## config.mk

```make
export PLATFORM = ihp-sg13g2
export DESIGN_NAME = stats_collector_avlstrm_flat
export DESIGN_NICKNAME = d
export VERILOG_FILES = /design/src/rtl/stats_collector_avlstrm_pkg.sv /design/src/rtl/stats_collector_avlstrm_if.sv /design/src/rtl/stats_collector_avlstrm_bank.sv /design/src/rtl/stats_collector_avlstrm.sv /design/src/flat_wrapper.sv
export SDC_FILE = /design/constraint.sdc
export NUM_CORES = 2
export LEC_CHECK = 0
export ABC_CLOCK_PERIOD_IN_PS = 2800
export BUFFER_PORTS_ARGS = -buffer_cell sg13g2_buf_2
export CAP_MARGIN = 20
export CORE_MARGIN = 17
export CORE_UTILIZATION = 50
export CTS_BUF_LIST = sg13g2_buf_16
export CTS_CLUSTER_SIZE = 8
export DETAILED_ROUTE_END_ITERATION = 10
export PLACE_DENSITY = 0.69
export SLEW_MARGIN = 20
export SYNTH_ARGS = -nofsm -noshare
export SYNTH_HDL_FRONTEND = slang
export SYNTH_SLANG_ARGS = --single-unit
```

## constraint.sdc

```tcl
create_clock -name Clk -period 2.8 [get_ports Clk]
set_input_delay 0.28 -clock Clk [delete_from_list [all_inputs] [get_ports Clk]]
set_output_delay 0.28 -clock Clk [all_outputs]
set_load 0.03 [all_outputs]
```

## src/rtl/stats_collector_avlstrm_pkg.sv

```systemverilog
// ---------------------------------------------------------------------------
// stats_collector_avlstrm_pkg
// Shared types and constants for the stats channel receive side.
//   stats_t   : one stream beat {addr, val}
//   REG_*     : well-known stat addresses used by the service stats packers
//   sat_inc16 : saturating 16-bit increment for the error counters
// ---------------------------------------------------------------------------
package stats_collector_avlstrm_pkg;

  localparam int STAT_AW = 8;  // stat address width carried in each beat

  typedef struct packed {
    logic [STAT_AW-1:0] addr;
    logic [31:0]        val;
  } stats_t;

  localparam logic [STAT_AW-1:0] REG_PKTS_IN   = 8'd0;
  localparam logic [STAT_AW-1:0] REG_PKTS_OUT  = 8'd1;
  localparam logic [STAT_AW-1:0] REG_BYTES_IN  = 8'd2;
  localparam logic [STAT_AW-1:0] REG_BYTES_OUT = 8'd3;
  localparam logic [STAT_AW-1:0] REG_DROPS     = 8'd4;
  localparam logic [STAT_AW-1:0] REG_ERRORS    = 8'd5;

  function automatic logic [15:0] sat_inc16(input logic [15:0] v);
    return (v == 16'hFFFF) ? v : v + 16'd1;
  endfunction

endpackage

```

## src/rtl/stats_collector_avlstrm_if.sv

```systemverilog
// ---------------------------------------------------------------------------
// avl_stream_if
// Avalon-ST carrying stats_t beats.
//   valid/ready : handshake, beat accepted when both high
//   data        : stats_t beat
//   sop/eop     : first/last beat of a sweep
//   empty       : carried for bus compatibility, unused by the collector
// Modports: tx/master drive the stream, rx/slave consume it.
// ---------------------------------------------------------------------------
interface avl_stream_if;
  import stats_collector_avlstrm_pkg::*;

  logic       valid;
  logic       ready;
  stats_t     data;
  logic       sop;
  logic       eop;
  logic [1:0] empty;

  modport tx     (output valid, data, sop, eop, empty, input ready);
  modport rx     (input valid, data, sop, eop, empty, output ready);
  modport master (output valid, data, sop, eop, empty, input ready);
  modport slave  (input valid, data, sop, eop, empty, output ready);
endinterface

```

## src/rtl/stats_collector_avlstrm_bank.sv

```systemverilog
// ---------------------------------------------------------------------------
// stats_bank
// Double-buffered stat image: a working bank written by the stream and a
// committed bank copied from it in one cycle.
//   clk, rst_n  : clock, async active-low reset
//   i_wr_en     : write working[i_wr_idx] <= i_wr_data
//   i_commit    : copy working -> committed (and compute deltas)
//   o_committed : committed image, one word per entry
//   o_delta     : working - committed at commit time
//                 (only when STATS_COLLECTOR_DELTA_EN is defined)
// ---------------------------------------------------------------------------
module stats_bank #(
  parameter int NUM_REGS = 16,
  parameter int IDX_W    = 4
) (
  input  logic             clk,
  input  logic             rst_n,
  input  logic             i_wr_en,
  input  logic [IDX_W-1:0] i_wr_idx,
  input  logic [31:0]      i_wr_data,
  input  logic             i_commit,
`ifdef STATS_COLLECTOR_DELTA_EN
  output logic [31:0]      o_delta     [NUM_REGS],
`endif
  output logic [31:0]      o_committed [NUM_REGS]
);

  genvar gi;
  generate
    for (gi = 0; gi < NUM_REGS; gi++) begin : g_entry
      logic [31:0] r_working;
      logic [31:0] r_committed;

      // The working bank is never cleared between sweeps: entries the packer
      // skips keep their last reported value.
      always_ff @(posedge clk or negedge rst_n) begin
        if (!rst_n) begin
          r_working   <= '0;
          r_committed <= '0;
        end else begin
          if (i_wr_en && (i_wr_idx == IDX_W'(gi)))
            r_working <= i_wr_data;
          if (i_commit)
            r_committed <= r_working;
        end
      end

      assign o_committed[gi] = r_committed;

`ifdef STATS_COLLECTOR_DELTA_EN
      logic [31:0] r_delta;
      // Uses the pre-commit committed value, so this is the change since
      // the previous sweep.
      always_ff @(posedge clk or negedge rst_n) begin
        if (!rst_n)
          r_delta <= '0;
        else if (i_commit)
          r_delta <= r_working - r_committed;
      end
      assign o_delta[gi] = r_delta;
`endif
    end
  endgenerate

endmodule

```

## src/rtl/stats_collector_avlstrm.sv

```systemverilog
// ---------------------------------------------------------------------------
// stats_collector_avlstrm
// Receives one service's stats sweeps over Avalon-ST and exposes a coherent
// committed image through a fixed-latency CSR read port.
//   Clk, Rst_n    : clock, async active-low reset
//   stats_in      : avl_stream_if.rx, stats_t beats with sop/eop
//   csr_address   : read address
//   csr_read      : read strobe
//   csr_readdata  : read data, valid the cycle after the strobe
//   csr_readvalid : one-cycle pulse per read
//   sweep_done    : one-cycle pulse while a sweep commits
// CSR map: 0..N-1 committed, N sweep_cnt, N+1 {abort_cnt, bad_addr_cnt},
//          N+2..2N+1 deltas (STATS_COLLECTOR_DELTA_EN), others read 0.
// Optional feature macro: STATS_COLLECTOR_DELTA_EN.
// ---------------------------------------------------------------------------
module stats_collector_avlstrm
  import stats_collector_avlstrm_pkg::*;
#(
  parameter int NUM_REGS   = 16,
  parameter int CSR_AWIDTH = 6
) (
  input  logic                  Clk,
  input  logic                  Rst_n,
  avl_stream_if.rx              stats_in,
  input  logic [CSR_AWIDTH-1:0] csr_address,
  input  logic                  csr_read,
  output logic [31:0]           csr_readdata,
  output logic                  csr_readvalid,
  output logic                  sweep_done
);

  localparam int IDX_W = (NUM_REGS > 1) ? $clog2(NUM_REGS) : 1;

  localparam logic [1:0] ST_IDLE    = 2'd0;
  localparam logic [1:0] ST_COLLECT = 2'd1;
  localparam logic [1:0] ST_COMMIT  = 2'd2;

  localparam logic [CSR_AWIDTH-1:0] A_SWEEP = CSR_AWIDTH'(NUM_REGS);
  localparam logic [CSR_AWIDTH-1:0] A_ERR   = CSR_AWIDTH'(NUM_REGS + 1);

  logic [1:0]  r_state;
  logic [1:0]  w_state_next;
  logic [31:0] r_sweep_cnt;
  logic [15:0] r_abort_cnt;
  logic [15:0] r_bad_addr_cnt;
  logic [31:0] r_csr_rdata;
  logic        r_csr_rvalid;

  logic        w_accept;
  logic        w_in_sweep;   // accepted beat belongs to a sweep (not an orphan)
  logic        w_addr_ok;
  logic        w_wr_en;
  logic        w_abort_inc;
  logic        w_bad_inc;
  logic        w_commit;
  logic [31:0] w_csr_data;
  logic [31:0] w_committed [NUM_REGS];
`ifdef STATS_COLLECTOR_DELTA_EN
  localparam logic [CSR_AWIDTH-1:0] A_DLT0 = CSR_AWIDTH'(NUM_REGS + 2);
  localparam logic [CSR_AWIDTH-1:0] A_DLTN = CSR_AWIDTH'(2 * NUM_REGS + 1);
  logic [31:0] w_delta [NUM_REGS];
`endif

  // Ready is also gated by reset so the source never sees a beat accepted
  // while the collector is held in reset.
  assign stats_in.ready = Rst_n && (r_state != ST_COMMIT);
  assign w_accept       = stats_in.valid && stats_in.ready;
  assign w_in_sweep     = stats_in.sop || (r_state == ST_COLLECT);
  assign w_addr_ok      = (stats_in.data.addr < STAT_AW'(NUM_REGS));
  assign w_wr_en        = w_accept && w_in_sweep && w_addr_ok;
  assign w_bad_inc      = w_accept && w_in_sweep && !w_addr_ok;
  // Orphan in IDLE, or a restart sop arriving mid-sweep.
  assign w_abort_inc    = w_accept && (((r_state == ST_IDLE) && !stats_in.sop) ||
                                       ((r_state == ST_COLLECT) && stats_in.sop));
  assign w_commit       = (r_state == ST_COMMIT);

  always_comb begin
    w_state_next = r_state;
    case (r_state)
      ST_IDLE: begin
        if (w_accept && stats_in.sop)
          w_state_next = stats_in.eop ? ST_COMMIT : ST_COLLECT;
      end
      ST_COLLECT: begin
        if (w_accept && stats_in.eop)
          w_state_next = ST_COMMIT;
      end
      ST_COMMIT: w_state_next = ST_IDLE;
      default:   w_state_next = ST_IDLE;
    endcase
  end

  stats_bank #(
    .NUM_REGS (NUM_REGS),
    .IDX_W    (IDX_W)
  ) u_bank (
    .clk         (Clk),
    .rst_n       (Rst_n),
    .i_wr_en     (w_wr_en),
    .i_wr_idx    (IDX_W'(stats_in.data.addr)),
    .i_wr_data   (stats_in.data.val),
    .i_commit    (w_commit),
`ifdef STATS_COLLECTOR_DELTA_EN
    .o_delta     (w_delta),
`endif
    .o_committed (w_committed)
  );

  always_comb begin
    w_csr_data = '0;
    if (csr_address < A_SWEEP)
      w_csr_data = w_committed[IDX_W'(csr_address)];
    else if (csr_address == A_SWEEP)
      w_csr_data = r_sweep_cnt;
    else if (csr_address == A_ERR)
      w_csr_data = {r_abort_cnt, r_bad_addr_cnt};
`ifdef STATS_COLLECTOR_DELTA_EN
    else if ((csr_address >= A_DLT0) && (csr_address <= A_DLTN))
      w_csr_data = w_delta[IDX_W'(csr_address - A_DLT0)];
`endif
  end

  always_ff @(posedge Clk or negedge Rst_n) begin
    if (!Rst_n) begin
      r_state        <= ST_IDLE;
      r_sweep_cnt    <= '0;
      r_abort_cnt    <= '0;
      r_bad_addr_cnt <= '0;
      r_csr_rdata    <= '0;
      r_csr_rvalid   <= 1'b0;
    end else begin
      r_state      <= w_state_next;
      r_csr_rvalid <= csr_read;
      if (csr_read)
        r_csr_rdata <= w_csr_data;
      if (w_commit)
        r_sweep_cnt <= r_sweep_cnt + 32'd1;
      if (w_abort_inc)
        r_abort_cnt <= sat_inc16(r_abort_cnt);
      if (w_bad_inc)
        r_bad_addr_cnt <= sat_inc16(r_bad_addr_cnt);
    end
  end

  assign csr_readdata  = r_csr_rdata;
  assign csr_readvalid = r_csr_rvalid;
  assign sweep_done    = w_commit;

endmodule

```

## src/flat_wrapper.sv

```systemverilog
// flat-port wrapper written by rule: the top's interface ports become plain ports
module stats_collector_avlstrm_flat import stats_collector_avlstrm_pkg::*;
#(
  parameter int NUM_REGS   = 16,
  parameter int CSR_AWIDTH = 6
)
  (Clk, Rst_n, csr_address, csr_read, csr_readdata, csr_readvalid, sweep_done, stats_in_valid, stats_in_data, stats_in_sop, stats_in_eop, stats_in_empty, stats_in_ready);
  avl_stream_if stats_in_i ();
  input  logic Clk;
  input  logic Rst_n;
  input  logic [CSR_AWIDTH-1:0] csr_address;
  input  logic csr_read;
  output logic [31:0] csr_readdata;
  output logic csr_readvalid;
  output logic sweep_done;
  input wire logic [$bits(stats_in_i.valid)-1:0] stats_in_valid;
  input wire logic [$bits(stats_in_i.data)-1:0] stats_in_data;
  input wire logic [$bits(stats_in_i.sop)-1:0] stats_in_sop;
  input wire logic [$bits(stats_in_i.eop)-1:0] stats_in_eop;
  input wire logic [$bits(stats_in_i.empty)-1:0] stats_in_empty;
  output wire logic [$bits(stats_in_i.ready)-1:0] stats_in_ready;
  assign stats_in_i.valid = stats_in_valid;
  assign stats_in_i.data = stats_in_data;
  assign stats_in_i.sop = stats_in_sop;
  assign stats_in_i.eop = stats_in_eop;
  assign stats_in_i.empty = stats_in_empty;
  assign stats_in_ready = stats_in_i.ready;
  stats_collector_avlstrm #(.NUM_REGS(NUM_REGS), .CSR_AWIDTH(CSR_AWIDTH)) u_core (.Clk(Clk), .Rst_n(Rst_n), .stats_in(stats_in_i), .csr_address(csr_address), .csr_read(csr_read), .csr_readdata(csr_readdata), .csr_readvalid(csr_readvalid), .sweep_done(sweep_done));
endmodule
```

# Yosys cells after proc, flatten, opt, wreduce, memory -nomap -nowiden
# Index checks and enable logic that the tools add are counted.
[word_totals]
ff_bits = 1123
elab_cells = 116
[classes]
add_sub_neg = 3
n_lt_le_gt_ge = 3
eq_ne = 24
mux = 10
bitwise_logic = 3
reduce_logical = 35
[op_table]
columns = ["cell", "n"]
rows = [
  ["32-bit two-way mux", 5],
  ["32-bit binary-select mux with 4-bit select", 1],
  ["16-bit by 1-bit adder with 16-bit output (second input constant)", 2],
  ["32-bit by 1-bit adder with 32-bit output (second input constant)", 1],
  ["16-bit == test (second input constant)", 2],
  ["4-bit == test (second input constant)", 8],
  ["1-bit logical AND", 26],
  ["4-bit by 3-bit == test with 1-bit output (second input constant)", 4],
  ["6-bit by 5-bit == test with 1-bit output (second input constant)", 2],
  ["4-bit by 2-bit == test with 1-bit output (second input constant)", 2],
  ["8-bit by 5-bit < comparator with 1-bit output (second input constant)", 1],
  ["6-bit by 5-bit < comparator with 1-bit output (second input constant)", 1],
  ["2-bit two-way mux", 3],
  ["2-bit != test (second input constant)", 3],
  ["2-bit AND reduction", 3],
  ["5-bit greater-or-equal comparator (second input constant)", 1],
  ["4-bit NOT with 5-bit output", 1],
  ["4-bit by 1-bit == test with 1-bit output (second input constant)", 1],
  ["4-bit logical NOT", 1],
  ["2-bit case mux with 2 select lines", 1],
  ["2-bit by 1-bit == test with 1-bit output (second input constant)", 1],
  ["2-bit == test (second input constant)", 1],
  ["1-bit logical NOT", 2],
  ["2-bit logical NOT", 1],
  ["2 further kinds", 4],
]

# Logic depth before layout (Yosys ltp)
[depth]
depth_word = 6
depth_mapped = 11
depth_no_buf = 5

# Cells and area by module
# A second synthesis with hierarchy kept.
[unflattened]
cells_unflattened = 3240
hier_area_um2 = 88644.3
[modules_own_cells]
columns = ["mod", "instances", "cells_each", "area_each_um2"]
rows = [
  ["stats_bank", 1, 2265, 72396.4],
  ["stats_collector_avlstrm", 1, 975, 16248.0],
]

# Worst setup path before layout
# No wires, ideal clock.
[synth_path]
path_kind = "in2reg"
startpoint = "in csr_address[0]"
endpoint = "reg u_core.r_csr_rdata[10], in the netlist u_core.csr_readdata[10]"
setup_time_ns = 0.128
arrival_ns = 1.243
path_slack_ns = 1.429
cell_stages = 7
n_path_buf = 3
cell_sequence = "buf_2 > buf_2 > buf_4 > mux4_1 > mux2_1 > a221oi_1 > a21oi_1"
[synth_between]
elab_chain_cells = 5
word_cells_on_any_way = 10
classes_between = "1 x order compare; 2 x eq/ne; 6 x mux; 1 x bitwise"
[synth_lines]
columns = ["element", "line_no", "text"]
rows = [
  ["from (decl)", "flat_wrapper.sv:11", "input logic [CSR_AWIDTH-1:0] csr_address;"],
  ["4-bit NOT with 5-bit output (not written as such)", "stats_collector_avlstrm.sv:112", "w_csr_data = w_committed[IDX_W'(csr_address)];"],
  ["32-bit binary-select mux with 4-bit select", "stats_collector_avlstrm.sv:112", ""],
  ["32-bit two-way mux (not written as such) (2 in a row)", "stats_collector_avlstrm.sv:112", ""],
  ["32-bit two-way mux (*)", "stats_collector_avlstrm.sv:111", "if (csr_address < A_SWEEP)"],
  ["to (signal assigned)", "stats_collector_avlstrm.sv:135", "r_csr_rdata <= w_csr_data;"],
  ["to (decl)", "stats_collector_avlstrm.sv:46", "logic [31:0] r_csr_rdata;"],
]
# Mark *: on every way between the ends. The rest lies on a longest branch, timed or not. The select of a mux whose other input is x is not followed.
# A chain may end at the register's enable or synchronous reset.

# Worst setup path after layout
[layout_path]
startpoint = "in stats_in_sop"
endpoint = "reg u_core.u_bank.g_entry[8].r_working[27]"
[layout_between]
elab_chain_cells = 4
[layout_lines]
columns = ["element", "line_no", "text"]
rows = [
  ["from (decl)", "flat_wrapper.sv:18", "input wire logic [$bits(stats_in_i.sop)-1:0] stats_in_sop;"],
  ["1-bit logical OR", "stats_collector_avlstrm.sv:68", "assign w_in_sweep = stats_in.sop || (r_state == ST_COLLECT);"],
  ["1-bit logical AND (2 in a row)", "stats_collector_avlstrm.sv:70", "assign w_wr_en = w_accept && w_in_sweep && w_addr_ok;"],
  ["1-bit logical AND", "stats_collector_avlstrm_bank.sv:41", "if (i_wr_en && (i_wr_idx == IDX_W'(gi)))"],
  ["to (signal assigned)", "stats_collector_avlstrm_bank.sv:42", "r_working <= i_wr_data;"],
  ["to (decl)", "stats_collector_avlstrm_bank.sv:31", "logic [31:0] r_working;"],
]
# No other way between the ends.

==> metrics.cfg <==
[outcome]
status=finished, violations left
failed_checks=fanout limit

[placement]
port_buffers=86
dpl_cell_area_um2=90100
dp_hpwl_mm=121
globalplace.congestion=0.473

[synth]
synth_top_area_cell=dfrbpq_1
ys_seq_area_share_pct=61.7
synth_fp_nets=3324
synth-seq-cells=1123
yosys_warnings=1
syn_inst=3270
synth_area_per_cell_um2=27.3
ys_types=33
synth_top_area_share_pct=61.7
synth_area_leaders=dfrbpq_1 (62%), mux2_1 (24%), mux4_1 (2.7%), buf_16 (1.5%), nor2_1 (1.3%)
synthesis.area_um2=89100

[sta]
rsz0062_at_grt=no
setup_viol=0
drv_fanout=1
max_freq_ghz=0.446
finalHoldWorstSlack_ns=0.0833
fin_crit_sh_pct=80.1
tightest_slew_ns=0.688
max_slew_margin_pct=72.6
drv_slew=0
setup_tns_ns=0
hold_viol_final=0
finalCriticalPeriod_ns=2.24
finClkSkew_ns=0.0133

[clocking]
clk_path_buf_depth=4
cts_setup_buffers=0
cts_buffers=190
clkSinkCount=1123
cts_tree=done
clkTransAtPathRegs_ns=0.02
cts_max_level=5
cts_resized=0
cts_root_buffer=buf_16
hold_buffers=6
clk_latency_ns=0.41

[worst_setup_path]
crit_path_end_kind=flop
crit_type=in2reg
cp.required_ns=3.09
critical_path.max_fanout=8
cp-start-kind=primary input
crit_arrival_ns=2.53

[drt]
metal4_length_mm=2.29
dr_wl_metal3_mm=73.6
drt_iter0_markers=1264
drt_pass1_iterations=6
wl_per_cell_um=43.2
num_vias=27500
ant_nets=0
wl_metal2_mm=88.6
via_per_inst=7.22
wl_mm=165
drc=0

[finish]
post-route-util_pct=56.2
final_common_cell=mux2_1
antenna_cells=0
drive_above_1_share_pct=11.3
area_delta_synth_final_pct=11.6
design_area_um2=99500
most-common-layout-cells=mux2_1 (1193), dfrbpq_1 (1123), buf_1 (460)
nNetsFinal=3855

[global_route]
grt_overflow_total=0
antenna_found_initial=1
grt_usage_pct=10.0
grt_pass1_wl_mm=244
grt_pass1_vias=30100
grt_max_degree=17

[die]
start_util_pct=50.3
die-area_um2=208000
rows=111
io_pins=89
taps=0
die_h_um=456
core_um2=177000
die_w_um=456

[power_and_ir_drop]
p_per_area_nw_per_um2=399
vdd_drop_max_v=0.00645
p_leak_nw=5660

[min_path]
min_path_type=in2reg

[run]
maxCapViolCount=0

## worst paths after layout
| check | start | to | slack [ns] | depth (start not counted) |
|---|---|---|---|---|
| setup / recovery | stats_in_sop | u_core.u_bank.g_entry[8].r_working[27] | 0.56 | 11 |
| hold / removal | stats_in_data[28] | u_core.u_bank.g_entry[0].r_working[28] | 0.08 | 2 |
| setup reg to reg | u_core.r_state[0] | u_core.u_bank.g_entry[8].r_working[27] | 0.58 | 9 |
| hold reg to reg | u_core.r_sweep_cnt[31] | u_core.r_sweep_cnt[31] | 0.27 | 1 |
| max in group asynchronous | Rst_n | u_core.u_bank.g_entry[8].r_committed[4] | 1.03 | 9 |
| min in group asynchronous | Rst_n | u_core.r_sweep_cnt[23] | 0.15 | 1 |
## synthesized netlist by cell type
| cell | n |
|---|---|
| mux2_1 | 1193 |
| dfrbpq_1 | 1123 |
| nor2_1 | 160 |
| buf_1 | 140 |
| buf_2 | 95 |
| mux4_1 | 64 |
| a21oi_1 | 55 |
| nand2_1 | 49 |
| nor4_1 | 37 |
| buf_8 | 33 |
| xnor2_1 | 33 |
| a221oi_1 | 32 |
| buf_16 | 30 |
| buf_4 | 29 |
| nand2b_1 | 27 |
| xor2_1 | 27 |
| o21ai_1 | 22 |
| nand3_1 | 18 |
| nor3_2 | 17 |
| inv_1 | 15 |
| nand4_1 | 13 |
| and4_1 | 9 |
| and2_1 | 8 |
| nor3_1 | 8 |
| nor4_2 | 8 |
| or2_1 | 6 |
| and3_1 | 5 |
| nor2b_1 | 5 |
| nand3b_1 | 3 |
| or3_1 | 3 |
| a21o_1 | 1 |
| nor2_2 | 1 |
| or4_1 | 1 |
## per-layer routing
metal	GRT usage, %	share of wire (%)
Metal4	0.147	1.4
Metal2	24.6	54
Metal3	16.2	45
Metal5	0	0.022
## flip-flops by register name, indices dropped and copies added, names as in the netlist
name and count:
u_core.r_state 2, u_core.r_sweep_cnt 32, u_core.u_bank.g_entry.r_working 512, u_core.r_bad_addr_cnt 16, u_core.csr_readvalid 1, u_core.u_bank.g_entry.r_committed 512, u_core.csr_readdata 32, u_core.r_abort_cnt 16
## critical path, cell delays in order
cell and delay [ns]:
dlygate4sd3_1 0.35, buf_2 0.10, nor2_2 0.04, o21ai_1 0.26, nand3_1 0.25, buf_2 0.24, buf_1 0.18, nor3_2 0.17
buf_8 0.15, buf_1 0.26, mux2_1 0.23
## cells by family after synthesis
family	after synthesis	share of synthesized area, %
AOI/OAI and AO/OA	110	1.32
buffers and inverters	342	5.07
xor gates and xnor gates	60	0.977
muxes	1257	27.0
DFF	1123	61.7
and+or+nand+nor	378	3.88
## layout make-up
| class | instances | area [um2] |
|---|---|---|
| Fill cell | 8293 | 77500 |
| Sequential cell | 1123 | 55000 |
| Multi-Input combinational cell | 1805 | 29600 |
| Clock buffer | 204 | 9250 |
| Timing Repair Buffer | 666 | 5560 |
| Inverter | 15 | 81.6 |
## power breakdown
group | switching [W] | internal [W]
registers | 0.000221 | 0.0224
logic | 0.000829 | 0.000695
clock network | 0.00497 | 0.0106
total | 0.00602 | 0.0337
## through the flow
stage,setup slack (ns),total power [W],cells
finish,0.557,0.0397,3813
global route,0.359,0.0404,3813
CTS,0.513,0.0397,3812
detailed placement,0.461,0.0243,3602
global placement,0.477,0.0242,3601
floorplan,1.43,0.0237,3270
Power figures use the tool's default switching activity.
